$ cat src/rtl/wishbone_manager.sv
// ============================================================================
// Module      : wishbone_manager
// Description : CPU strobe-request to Wishbone classic single-beat master,
//               with an acknowledge timeout that aborts unanswered cycles.
// Revision    : 1.0 - initial release
// ============================================================================
`default_nettype none

module wishbone_manager #(
    parameter int ADDR_W  = 32,
    parameter int DATA_W  = 32,
    parameter int TIMEOUT = 255,
    localparam int SEL_W  = DATA_W / 8
) (
    input  logic              clk,
    input  logic              rst,
    input  logic              read_i,
    input  logic              write_i,
    input  logic [ADDR_W-1:0] adr_i,
    input  logic [DATA_W-1:0] cpu_dat_i,
    input  logic [SEL_W-1:0]  sel_i,
    output logic [DATA_W-1:0] cpu_dat_o,
    output logic              busy_o,
    output logic              err_o,
    output logic              CYC_O,
    output logic              STB_O,
    output logic              WE_O,
    output logic [ADDR_W-1:0] ADR_O,
    output logic [DATA_W-1:0] DAT_O,
    output logic [SEL_W-1:0]  SEL_O,
    input  logic [DATA_W-1:0] DAT_I,
    input  logic              ACK_I
);

    // A one-bit counter is kept even when the timeout is disabled.
    localparam int CNT_W = (TIMEOUT > 0) ? $clog2(TIMEOUT + 1) : 1;
    localparam logic [CNT_W-1:0] c_LIMIT = CNT_W'((TIMEOUT > 0) ? TIMEOUT - 1 : 0);
    localparam logic [CNT_W-1:0] c_MAX   = '1;

    typedef enum logic [0:0] {
        S_IDLE = 1'b0,
        S_BUSY = 1'b1
    } state_t;

    state_t             state_q, state_d;
    logic [ADDR_W-1:0]  adr_q,   adr_d;
    logic [DATA_W-1:0]  dat_q,   dat_d;
    logic [SEL_W-1:0]   sel_q,   sel_d;
    logic               we_q,    we_d;
    logic [DATA_W-1:0]  rdata_q, rdata_d;
    logic               err_q,   err_d;
    logic [CNT_W-1:0]   cnt_q,   cnt_d;

    always_ff @(posedge clk) begin
        if (rst) begin
            state_q <= S_IDLE;
            adr_q   <= '0;
            dat_q   <= '0;
            sel_q   <= '0;
            we_q    <= 1'b0;
            rdata_q <= '0;
            err_q   <= 1'b0;
            cnt_q   <= '0;
        end else begin
            state_q <= state_d;
            adr_q   <= adr_d;
            dat_q   <= dat_d;
            sel_q   <= sel_d;
            we_q    <= we_d;
            rdata_q <= rdata_d;
            err_q   <= err_d;
            cnt_q   <= cnt_d;
        end
    end

    always_comb begin
        state_d = state_q;
        adr_d   = adr_q;
        dat_d   = dat_q;
        sel_d   = sel_q;
        we_d    = we_q;
        rdata_d = rdata_q;
        err_d   = 1'b0;
        cnt_d   = cnt_q;
        case (state_q)
            S_IDLE: begin
                if (write_i || read_i) begin
                    state_d = S_BUSY;
                    adr_d   = adr_i;
                    dat_d   = cpu_dat_i;
                    sel_d   = sel_i;
                    we_d    = write_i;
                    cnt_d   = '0;
                end
            end
            S_BUSY: begin
                // An acknowledge wins over a timeout landing in the same cycle.
                if (ACK_I) begin
                    state_d = S_IDLE;
                    cnt_d   = '0;
                    if (!we_q) begin
                        rdata_d = DAT_I;
                    end
                end else if ((TIMEOUT != 0) && (cnt_q == c_LIMIT)) begin
                    state_d = S_IDLE;
                    err_d   = 1'b1;
                    cnt_d   = '0;
                end else if (cnt_q != c_MAX) begin
                    cnt_d = cnt_q + 1'b1;
                end
            end
            default: state_d = S_IDLE;
        endcase
    end

    assign busy_o    = (state_q == S_BUSY);
    assign CYC_O     = busy_o;
    assign STB_O     = busy_o;
    assign WE_O      = we_q;
    assign ADR_O     = adr_q;
    assign DAT_O     = dat_q;
    assign SEL_O     = sel_q;
    assign cpu_dat_o = rdata_q;
    assign err_o     = err_q;

endmodule

`default_nettype wire

$ cat config.mk
export PLATFORM = asap7
export DESIGN_NAME = wishbone_manager
export DESIGN_NICKNAME = d
export VERILOG_FILES = /design/src/rtl/wishbone_manager.sv
export SDC_FILE = /design/constraint.sdc
export NUM_CORES = 1
export LEC_CHECK = 0
export BUFFER_PORTS_ARGS = -buffer_cell BUFx2_ASAP7_75t_R
export CAP_MARGIN = 20
export CORE_MARGIN = 2
export CORE_UTILIZATION = 50
export CORNER = BC
export DETAILED_ROUTE_END_ITERATION = 10
export PLACE_DENSITY_LB_ADDON = 0.3
export REMOVE_ABC_BUFFERS = 1
export SYNTH_ARGS = -nofsm -noshare
export SYNTH_HDL_FRONTEND = slang
export SYNTH_SLANG_ARGS = --single-unit
$ cat constraint.sdc
# times in ps, capacitances in fF
create_clock -name clk -period 227 [get_ports clk]
set_clock_uncertainty 20 [all_clocks]
set_input_delay 22.7 -clock clk [delete_from_list [all_inputs] [get_ports clk]]
set_output_delay 22.7 -clock clk [all_outputs]
set_load 10 [all_outputs]
Word level (Yosys, flattened, before mapping)
Cells that the tools add are included.
{"block": "totals", "input_bits": 105, "regBits": 111, "output_inout_bits": 105, "word_cells": 30}
{"block": "classes", "n_bitwise": 2, "n_eq_ne": 4, "muxes": 10, "reduce_logical": 5, "addsub": 1}
{"operator": "$mux W8", "n": 4}
{"operator": "$pmux W8 S2", "n": 1}
{"operator": "$add A8 B1 Y8 const B", "n": 1}
{"operator": "$eq A8 B8 Y1 const B", "n": 1}
{"operator": "$ne A8 B8 Y1 const B", "n": 1}
{"operator": "$mux W1", "n": 4}
{"operator": "$ne A4 B2 Y1 const B", "n": 1}
{"operator": "$reduce_and A2 Y1", "n": 2}
{"operator": "$reduce_and A3 Y1", "n": 1}
{"operator": "$reduce_or A3 Y1", "n": 1}
{"operator": "$ne A2 B2 Y1 const B", "n": 1}
{"operator": "$not A1 Y1", "n": 2}
{"operator": "$pmux W1 S2", "n": 1}
{"operator": "$logic_or A1 B1 Y1", "n": 1}

Longest topological paths before layout
Gate-level depths: netlist (run 1).
{"block": "logic_depth", "ltp_word": 5, "ltp_mapped": 6}

Worst setup path before layout (run 1)
Ideal clock, no wire load.
{"block": "synth_path", "path_kind": "reg-to-reg", "start": "register we_q, in the netlist WE_O", "end": "register rdata_q[10], in the netlist cpu_dat_o[10]", "path_stages_with_launch": 7, "setup_time_ps": 15.2, "path_buffers": 2, "setup_slack_ps": 26.5, "arrival_ps": 165.3, "cell_sequence": "DFFHQNx1 > INVx1 > OR3x1 > BUFx3 > BUFx3 > NAND2x1 > OA211x2"}
{"block": "synth_between", "elab_chain_cells": 2}
{"element": "start: declaration", "line_no": "49", "source": "logic we_q, we_d;"}
{"element": "start signal: assignment", "line_no": "69", "source": "we_q <= we_d;"}
{"element": "$not A1 Y1 (no line)"}
{"element": "$reduce_and A3 Y1 (no line)"}
{"element": "end signal: assignment", "line_no": "70", "source": "rdata_q <= rdata_d;"}
{"element": "end: declaration", "line_no": "50", "source": "logic [DATA_W-1:0] rdata_q, rdata_d;"}
Every way passes these cells.
A chain may end at the register's enable or synchronous reset.

Final worst setup path (run 1)
{"block": "layout_path", "start": "register state_q, in the netlist CYC_O", "end": "register rdata_q[15], in the netlist cpu_dat_o[15]"}
{"block": "layout_between", "elab_chain_cells": 1}
{"element": "start: declaration", "line_no": "45", "source": "state_t state_q, state_d;"}
{"element": "start signal: assignment", "line_no": "65", "source": "state_q <= state_d;"}
{"element": "$reduce_and A3 Y1 (no line)"}
Every way passes these cells.

==> impl_metrics.yaml, run 1 <==
drt:
  via_count: 6415
  wl_mm: 2.17
  drtAntennaViolNets: 0
  1st_iter_drt_viols: 209
  vias_per_cell: 6.22
  first_pass_iters: 4
  wl_per_cell_um: 2.10
  drc: 0
clock_network:
  numCtsBuffers: 9
  cts_tree: "done"
  cts_repair_resize_count: 0
  postCtsSetupRepairBufs: 0
  postCtsHoldBufs: 159
  latest_clock_arrival_within_the_worst_skew_pair_ps: 50
  max-clock-path-buffers: 2
  cts.clk_slew.worst_paths_ps: 23
  h-tree-depth: 3
  number_of_clock_sinks: 111
  root_buffer: "BUFx4_ASAP7_75t_R"
floorplanning:
  die_width_um: 15.4
  std_cell_rows: 41
  initial_core_util_pct: 52.1
  fp.dieArea_um2: 238
  height_of_the_die_um: 15.4
  i_o_pins: 210
  core_um2: 126
worst_setup_path:
  critPathCaptureType: "register"
  worstSetupPathType: "register to register"
  worstPathArrival_ps: 235
  start_kind: "register"
  worst_ep_required_time_ps: 251
  max_fo_critical_path: 25
  critical_path.startpoint: "CYC_O$_SDFF_PP0_"
  critical_path.reg2reg.endpoint: "cpu_dat_o[15]$_SDFFE_PP0P_"
  reg2reg_from: "CYC_O$_SDFF_PP0_"
  reg2reg_slack_ps: 15
  r2r_cells: 5
yosys:
  postSynthAreaPerCell_um2: 0.128
  synthDistinctLibCells: 23
  synth_sequential_area_ratio_pct: 49.4
  yosysWarnings: 1
  syn_inst: 510
  postSynthRegisterBits: 111
  post_synth_instance_area_um2: 65.5
grt:
  grt_start_max_net_pins: 46
  grt_usage_pct: 9.68
  global_route.overflow_total: 0
  globalRoutem2Util_pct: 18.7
  grt.busiest_layer: "M2"
  grt_first_pass_wirelength_mm: 3.01
  grt_pass1_vias: 5778
  global_route.usage.m4_pct: 7.56
  m3_grt_util_pct: 17.7
finish:
  syn_to_final_growth_pct: 55.5
  utilization_pct: 81.1
  drive_above_1_share_pct: 69.6
  filler_cell_count: 484
  design.final.nets: 1050
  layout.cells.non_filler: 1032
  layout.cell_area.non_filler_um2: 102
  antennaDiodeCount: 0
power:
  power.static_leakage_nw: 63.9
  irDropWorstVdd_mv: 8.03
  power.density_cell_area_nw_per_um2: 20300
placed_design:
  numPlacedInstances: 776
  buffer_ports.inserted: 209
  dpl.hpwl_mm: 1.32
  gpl.final_weighted_congestion: 0.575
  place_area_um2: 81.6
timing:
  maxSlewHeadroom_pct: 69.0
  finalHoldViolCount: 0
  timing.fmax_mhz: 4720
  final_min_period_over_clock_period_pct: 93.3
  fin_hold_ws_ps: 4.21
  setup-violations-final: 0
  final_period_minus_worst_setup_slack_ps: 212
  rsz0062_at_grt: "false"
  final_max_slew_viol_count: 0
  timing_worst_slew_pin_value_ps: 99.1
run:
  drv_cap: 0
run_status:
  status: "completed"
hold_path:
  whs_path_depth: 4
  hold_class: "input port to register"
  hold_path_end: "WE_O$_SDFFE_PP0P_"
  timing.hold.worst.start: "write_i"
layout make-up:
| cell class | instances | area [um^2] | share of cell area (%) |
|---|---|---|---|
| repair buffers | 461 | 34.1 | 33.5 |
| flip-flops and latches | 111 | 32.4 | 31.8 |
| multi-input cells | 249 | 25.3 | 24.9 |
| inverters | 113 | 4.97 | 4.88 |
| clock buffers | 15 | 2.61 | 2.56 |
| well taps | 82 | 2.39 | 2.35 |
| clock inverters | 1 | 0.0729 | 0.0716 |
cells in the mapped netlist, drive strengths merged:
master	n	area, um^2
NOR2	7	0.612
INV	113	4.96
OA21	4	0.408
OR5	1	0.117
NOR3	2	0.321
AOI211	1	0.175
OA211	101	11.8
DFFHQN	111	32.4
BUF	37	2.83
AND5	1	0.117
NAND2	32	2.80
AND3	2	0.175
OR3	4	0.350
AND2	1	0.0875
OAI21	1	0.117
OR4	4	0.408
OR2	73	6.39
AO21	11	0.962
AO32	2	0.262
AOI21	2	0.233
registers in the layout, summed over array words and instances, names as in the netlist:
register,count
cnt_q,8
cpu_dat_o,32
CYC_O,1
err_o,1
SEL_O,4
WE_O,1
ADR_O,32
DAT_O,32
worst max-delay path, cell delays in order, from the launching register on:
cell and delay, ps:
DFFHQNx1_ASAP7_75t_R 54, OR3x2_ASAP7_75t_R 48, BUFx6f_ASAP7_75t_R 28, NAND2x1_ASAP7_75t_R 12
OA211x2_ASAP7_75t_R 21, BUFx2_ASAP7_75t_R 13
power breakdown:
part	switching [mW]	internal, mW	leakage (nW)
clock	0.252	0.314	2.42
sequential	0.0268	0.812	17.9
combinational	0.389	0.277	43.6
cells by family (layout without fill, tap and decap cells):
kind of cell | Yosys count | count (layout) | share of synthesized area, %
buf+inv | 150 | 590 | 11.9
flops | 111 | 111 | 49.4
compound gates | 122 | 122 | 21.3
simple gates | 127 | 127 | 17.4
routing by layer:
metal  routed length, um  up-vias  part of all wire (%)
M7                     0        -                     0
M4                   342      104                    16
M5                   117        0                   5.4
M6                     0        0                     0
M1                     -     2503                     -
M3                  1020      528                    47
M2                   688     3280                    32
through the flow:
stage | total power, mW | setup slack, ps | setup TNS [ps]
final | 2.07 | 15.2 | 0
after global placement | 1.42 | 26.0 | 0
after floorplan | 1.29 | -83.7 | -3796
after detailed placement | 1.43 | 22.7 | 0
after CTS | 2.03 | 21.8 | 0
after global routing | 2.11 | 10.7 | 0
cell usage in the layout, fill, tap and decap left out:
cell,count
BUFx4f_ASAP7_75t_R,1
BUFx3_ASAP7_75t_R,7
BUFx6f_ASAP7_75t_R,5
OA21x2_ASAP7_75t_R,4
NOR3x1_ASAP7_75t_R,2
NOR2x1_ASAP7_75t_R,7
BUFx12_ASAP7_75t_R,3
AO32x2_ASAP7_75t_R,2
INVx2_ASAP7_75t_R,2
AND5x1_ASAP7_75t_R,1
OR5x1_ASAP7_75t_R,1
AOI211x1_ASAP7_75t_R,1
AO21x1_ASAP7_75t_R,11
OA211x2_ASAP7_75t_R,101
INVx3_ASAP7_75t_R,1
AND2x2_ASAP7_75t_R,1
OR3x2_ASAP7_75t_R,1
BUFx2_ASAP7_75t_R,449
AND3x1_ASAP7_75t_R,2
INVx1_ASAP7_75t_R,111
OR2x2_ASAP7_75t_R,73
OAI21x1_ASAP7_75t_R,1
BUFx24_ASAP7_75t_R,2
OR4x1_ASAP7_75t_R,4
DFFHQNx1_ASAP7_75t_R,111
BUFx4_ASAP7_75t_R,9
OR3x1_ASAP7_75t_R,3
NAND2x1_ASAP7_75t_R,32
AOI21x1_ASAP7_75t_R,2
how the worst max path moves through the flow:
| stage | slack, ps | cells past startpoint | endpoint |
|---|---|---|---|
| 2_1_floorplan | -84 | 3 | cpu_dat_o[0]$_SDFFE_PP0P_ |
| 5_1_grt | 11 | 5 | cpu_dat_o[15]$_SDFFE_PP0P_ |
| 3_3_place_gp | 26 | 5 | cnt_q[5]$_SDFFE_PP0P_ |
| 4_1_cts | 22 | 5 | cpu_dat_o[11]$_SDFFE_PP0P_ |
| 6_report | 15 | 5 | cpu_dat_o[15]$_SDFFE_PP0P_ |
| 3_5_place_dp | 23 | 5 | cnt_q[3]$_SDFFE_PP0P_ |
Power figures use the tool's default switching activity.
==> inputs of run 2 (changes only) <==
Settings changed: CORE_ASPECT_RATIO from default to 1.75.
==> run 2 against run 1 <==
  * Worst hold slack lost 2.5 ps
  * Maximum frequency rose by 1.2%
  * Sequential cell count unchanged
  * Non-clock buffer count fell by 11
  * Power decreased by 2.5%
  * Sequential share of layout area up 0.087 points
  * Critical path depth decreased by 1
  * Worst setup slack gained 2.6 ps
==> impl_metrics.yaml, run 2 (same netlist as run 1, synthesis figures left out) <==
worst_setup_path:
  r2r_cells: 4
  worstPathArrival_ps: 237
  cpPeakStageDelay_ps: 54
  start_kind: "register"
  critPathCaptureType: "register"
  reg2reg_slack_ps: 18
  worst-path-buf-inv: 1
  worst_ep_required_time_ps: 255
  critical_path.cell_chain: "OAI21x1 > BUFx6f > OR2x2 > OA211x2"
  max_fo_critical_path: 66
  reg2reg_from: "CYC_O$_SDFF_PP0_"
  critical-path-top-delay-family: "flip-flops"
  critical_path_depth: 4
  critical_path.reg2reg.endpoint: "ADR_O[21]$_SDFFE_PP0P_"
  worstSetupPathType: "register to register"
  critPathSlowestCell: "DFFHQNx1_ASAP7_75t_R"
finish:
  most_common_library_cell_in_the_layout_ignoring_fill_and_taps: "BUFx2_ASAP7_75t_R"
  drive_above_1_share_pct: 69.2
  layout.cell_area.non_filler_um2: 102
  mostFrequentLayoutCells: "443 x BUFx2_ASAP7_75t_R, 111 x DFFHQNx1_ASAP7_75t_R, 111 x INVx1_ASAP7_75t_R"
  antennaDiodeCount: 0
  syn_to_final_growth_pct: 55.1
  design.final.nets: 1039
power:
  power.density_cell_area_nw_per_um2: 19900
  power.share.sequential_pct: 41.5
  irDropWorstVdd_mv: 6.65
  pwr-share-comb_pct: 32.6
  internal_pwr_total_mw: 1.37
  swShare_pct: 32.2
  power.clock.fraction_pct: 25.8
  total_switching_power_mw: 0.650
  power.static_leakage_nw: 63.1
placed_design:
  place_area_um2: 82.2
  gpl.final_weighted_congestion: 0.565
  dpl.hpwl_mm: 1.35
  buffer_ports.inserted: 209
run:
  drv_cap: 0
run_status:
  status: "completed"
hold_path:
  hold_class: "input port to register"
  whs_path_depth: 4
  timing.hold.worst.start: "adr_i[26]"
  hold_path_end: "ADR_O[26]$_SDFFE_PP0P_"
drt:
  1st_iter_drt_viols: 122
  first_pass_iters: 4
  drtAntennaViolNets: 0
  via_count: 6292
  wl_mm: 2.04
  vias_per_cell: 6.01
  wl_per_cell_um: 1.94
  wl_m2_um: 582
  drc: 0
  m3_length_mm: 1.07
  routed-wl-m4_um: 194
timing:
  final_period_minus_worst_setup_slack_ps: 209
  final_max_slew_viol_count: 0
  fin_hold_ws_ps: 1.71
  setup-violations-final: 0
  maxSlewHeadroom_pct: 68.1
  timing.fmax_mhz: 4780
  timing_worst_slew_pin_value_ps: 102
  finalHoldViolCount: 0
  rsz0062_at_grt: "false"
  final_min_period_over_clock_period_pct: 92.2
grt:
  grt_usage_pct: 9.13
  grt_first_pass_wirelength_mm: 2.87
  grt_start_max_net_pins: 67
  grt_pass1_vias: 5985
  global_route.overflow_total: 0
clock_network:
  postCtsSetupRepairBufs: 0
  number_of_clock_sinks: 111
  numCtsBuffers: 9
  h-tree-depth: 3
  cts_tree: "done"
  root_buffer: "BUFx4_ASAP7_75t_R"
  max-clock-path-buffers: 2
  latest_clock_arrival_within_the_worst_skew_pair_ps: 49
  cts.clk_slew.worst_paths_ps: 22
floorplanning:
  fp.dieArea_um2: 242
  die_width_um: 12.6
  std_cell_rows: 55
  i_o_pins: 210
  height_of_the_die_um: 19.1
  core_um2: 128
  initial_core_util_pct: 51.3
## run 2: cell count changes in the layout (fill, tap and decap cells not counted)
cell / delta
BUFx3_ASAP7_75t_R: -4
INVx3_ASAP7_75t_R: -1
BUFx12_ASAP7_75t_R: -3
BUFx24_ASAP7_75t_R: +1
BUFx6f_ASAP7_75t_R: +1
BUFx2_ASAP7_75t_R: -6
BUFx4f_ASAP7_75t_R: -1
## run 2: how the worst max path moves through the flow
stage	start	endpoint	slack [ps]
after detailed placement	cnt_q[4]$_SDFFE_PP0P_	cnt_q[3]$_SDFFE_PP0P_	22
after global routing	CYC_O$_SDFF_PP0_	cnt_q[7]$_SDFFE_PP0P_	13
after CTS	cnt_q[4]$_SDFFE_PP0P_	cnt_q[7]$_SDFFE_PP0P_	23
final	CYC_O$_SDFF_PP0_	ADR_O[21]$_SDFFE_PP0P_	18
after floorplan	WE_O$_SDFFE_PP0P_	cpu_dat_o[0]$_SDFFE_PP0P_	-84
after global placement	cnt_q[4]$_SDFFE_PP0P_	cnt_q[3]$_SDFFE_PP0P_	25
## run 2: cell type report
class	instances	area, um^2
Fill cell	530	26.0
Tap cell	110	3.21
Inverter	113	4.97
Timing Repair Buffer	450	33.3
Clock buffer	14	2.38
Multi-Input combinational cell	249	25.3
Sequential cell	111	32.4
## run 2: repair_timing
action / CTS / global route
hold endpoints to repair: 109 / 38
resized for setup: 0 / 0
hold buffers: 165 / 67
## run 2: routing by layer
layer  GRT usage, %  share of wire [%]
M4             3.38                9.5
M5             6.12                9.4
M3             20.0                 52
M2             15.1                 29
M6                0                  0
M7                0                  0
## run 2: tightest hold or removal path, stage by stage
cell and delay, ps:
BUFx2_ASAP7_75t_R 11, BUFx2_ASAP7_75t_R 12, OR2x2_ASAP7_75t_R 15, OA211x2_ASAP7_75t_R 23
## run 2: stage by stage
| step | power [mW] | utilization [%] | std cells | worst slack (ps) | TNS (ps) |
|---|---|---|---|---|---|
| detailed placement | 1.43 | 64.5 | 801 | 22.4 | 0 |
| CTS | 1.99 | 75.8 | 980 | 22.6 | 0 |
| global route | 2.06 | 79.6 | 1047 | 12.8 | 0 |
| global placement | 1.42 | 64.5 | 801 | 25.4 | 0 |
| finish | 2.02 | 79.6 | 1047 | 17.8 | 0 |
| floorplan | 1.29 | - | 473 | -83.7 | -3796 |
## run 2: power groups by stage
stage | clock, mW | combinational (mW) | sequential, mW
global route | 0.541 | 0.678 | 0.840
finish | 0.521 | 0.659 | 0.838
detailed placement | 0 | 0.561 | 0.866
floorplan | 0 | 0.431 | 0.863
global placement | 0 | 0.556 | 0.865
CTS | 0.522 | 0.627 | 0.837
==> inputs of run 3 (changes only) <==
Settings changed: ABC_AREA from default to 1, CAP_MARGIN 20 to 15, REMOVE_ABC_BUFFERS 1 to default.
==> run 3 against run 2 <==
  * Worst hold slack worse by 0.82 ps
  * Worst setup slack better by 1.6 ps
  * Routed wire length is 17% higher
  * Power is 0.21% higher
  * Clock power is 7.3% lower
  * Critical endpoint is now ADR_O[31]$_SDFFE_PP0P_
  * Largest cell class unchanged
  * Largest power group unchanged
==> impl_metrics.yaml, run 3 <==
yosys:
  post_synth_main_area_contributors: "DFFHQNx1_ASAP7_75t_R 47%, OA21x2_ASAP7_75t_R 21%, INVx1_ASAP7_75t_R 7.2%"
  synth.largest_area_cell: "DFFHQNx1_ASAP7_75t_R"
  postSynthRegisterBits: 111
  post_synth_instance_area_um2: 68.7
  post_synth_top_flop: "DFFHQNx1_ASAP7_75t_R"
  synthesis.nets: 632
  synth_top_cell_area_share_pct: 47.1
  post_synth_most_frequent_cells: "142 x OA21x2_ASAP7_75t_R, 113 x INVx1_ASAP7_75t_R, 111 x DFFHQNx1_ASAP7_75t_R"
  postSynthAreaPerCell_um2: 0.130
  synth_sequential_area_ratio_pct: 47.1
  yosysWarnings: 1
  asyncSetResetFlopFracSynth_pct: 0
  synthDistinctLibCells: 28
  synthMostInstantiatedCell: "OA21x2_ASAP7_75t_R"
  syn_inst: 527
placed_design:
  gpl.final_weighted_congestion: 0.586
  dpl.hpwl_mm: 1.41
  buffer_ports.inserted: 209
  place_area_um2: 85.5
worst_setup_path:
  worst_ep_required_time_ps: 250
  worstSetupPathType: "register to register"
  worstPathArrival_ps: 231
  max_fo_critical_path: 50
  critPathCaptureType: "register"
  start_kind: "register"
floorplanning:
  core_um2: 133
  fp.dieArea_um2: 251
  std_cell_rows: 56
  height_of_the_die_um: 19.5
  die_width_um: 12.9
  i_o_pins: 210
  initial_core_util_pct: 51.6
grt:
  grt_start_max_net_pins: 51
  grt_pass1_vias: 6255
  global_route.overflow_total: 0
  grt_usage_pct: 9.94
  grt_first_pass_wirelength_mm: 3.24
power:
  internal_pwr_total_mw: 1.33
  power.static_leakage_nw: 63.2
  pwr-share-comb_pct: 35.0
  irDropWorstVdd_mv: 6.63
  power.clock.fraction_pct: 23.9
  swShare_pct: 34.1
  power.density_cell_area_nw_per_um2: 18900
  total_switching_power_mw: 0.691
  power.share.sequential_pct: 41.2
drt:
  wl_m2_um: 728
  wl_mm: 2.39
  first_pass_iters: 4
  vias_per_cell: 6.32
  drc: 0
  m3_length_mm: 1.22
  drtAntennaViolNets: 0
  1st_iter_drt_viols: 118
  via_count: 6950
  wl_per_cell_um: 2.17
  routed-wl-m4_um: 292
run:
  drv_cap: 0
clock_network:
  latest_clock_arrival_within_the_worst_skew_pair_ps: 50
  numCtsBuffers: 9
  root_buffer: "BUFx4_ASAP7_75t_R"
  number_of_clock_sinks: 111
  postCtsSetupRepairBufs: 0
  max-clock-path-buffers: 2
  cts.clk_slew.worst_paths_ps: 23
  h-tree-depth: 3
  cts_tree: "done"
timing:
  final_max_slew_viol_count: 0
  timing_worst_slew_pin_value_ps: 86.4
  fin_hold_ws_ps: 0.886
  setup-violations-final: 0
  finalHoldViolCount: 0
  setup-tns-final_ps: 0
  maxSlewHeadroom_pct: 73.0
  final_min_period_over_clock_period_pct: 91.5
  timing.fmax_mhz: 4820
  final_period_minus_worst_setup_slack_ps: 208
  rsz0062_at_grt: "false"
finish:
  ff_latch_area_um2: 32.4
  layout.cell_area.non_filler_um2: 107
  syn_to_final_growth_pct: 55.7
  design.final.nets: 1089
  most_common_library_cell_in_the_layout_ignoring_fill_and_taps: "BUFx2_ASAP7_75t_R"
  mostFrequentLayoutCells: "474 x BUFx2_ASAP7_75t_R, 142 x OA21x2_ASAP7_75t_R, 113 x INVx1_ASAP7_75t_R"
  filler_cell_count: 559
  area_of_combinational_cells_with_multiple_inputs_um2: 27.8
  antennaDiodeCount: 0
  drive_above_1_share_pct: 70.1
run_status:
  status: "completed"
hold_path:
  hold_class: "input port to register"
[run 3: per-stage QoR]
stage	power, mW	setup slack, ps	instances	utilization [%]
2_1_floorplan	1.31	42.3	527	-
3_3_place_gp	1.44	35.3	820	64.3
3_5_place_dp	1.44	33.1	820	64.3
4_1_cts	1.97	19.5	1004	75.1
5_1_grt	2.06	13.2	1100	80.4
6_report	2.02	19.4	1100	80.4
[run 3: cell type report]
type / instances / share of cell area, %
clock buffers: 13 / 1.81
clock inverters: 2 / 0.191
inverters: 116 / 4.82
multi-input cells: 258 / 26.0
flip-flops and latches: 111 / 30.3
well taps: 112 / 3.05
repair buffers: 488 / 33.9
[run 3: logic make-up (layout without fill, tap and decap cells)]
kind of cell / Yosys count / count (layout) / share of synthesized area [%]
xor+xnor: 3 / 3 / 0.700
simple gates: 67 / 67 / 10.8
compound gates: 188 / 188 / 28.9
buf+inv: 158 / 619 / 12.5
flops: 111 / 111 / 47.1
[run 3: worst paths after layout]
kind / from / slack, ps / cells past startpoint / to
min reg2reg: DAT_O[20]$_SDFFE_PP0P_ / 27 / 2 / DAT_O[20]$_SDFFE_PP0P_
max: CYC_O$_SDFF_PP0_ / 19 / 5 / ADR_O[31]$_SDFFE_PP0P_
min: DAT_I[20] / 0.9 / 4 / cpu_dat_o[20]$_SDFFE_PP0P_
max reg2reg: CYC_O$_SDFF_PP0_ / 19 / 5 / ADR_O[31]$_SDFFE_PP0P_
[run 3: per-layer routing]
layer	part of all wire [%]	GRT usage (%)	vias to the layer above
M1	-	-	2640
M2	31	17.8	3608
M3	51	20.6	565
M4	12	5.58	137
M5	6.0	4.64	0
M6	0	0	0
M7	0	0	-
[run 3: what timing repair did]
action | 4_1_cts | 5_1_grt
gates resized for setup | 0 | 0
hold buffers | 169 | 96
hold endpoints to repair | 110 | 48
[run 3: worst max-delay path: stages, from the launching register on]
cell and delay (ps):
DFFHQNx1_ASAP7_75t_R 54, NAND2x2_ASAP7_75t_R 19, BUFx6f_ASAP7_75t_R 26, OA21x2_ASAP7_75t_R 29, BUFx2_ASAP7_75t_R 13, OA21x2_ASAP7_75t_R 15
[run 3: power by group through the flow]
stage / sequential [mW] / combinational (mW) / clock (mW)
2_1_floorplan: 0.857 / 0.453 / 0
3_3_place_gp: 0.860 / 0.576 / 0
3_5_place_dp: 0.860 / 0.581 / 0
4_1_cts: 0.831 / 0.654 / 0.482
5_1_grt: 0.835 / 0.725 / 0.500
6_report: 0.833 / 0.707 / 0.483
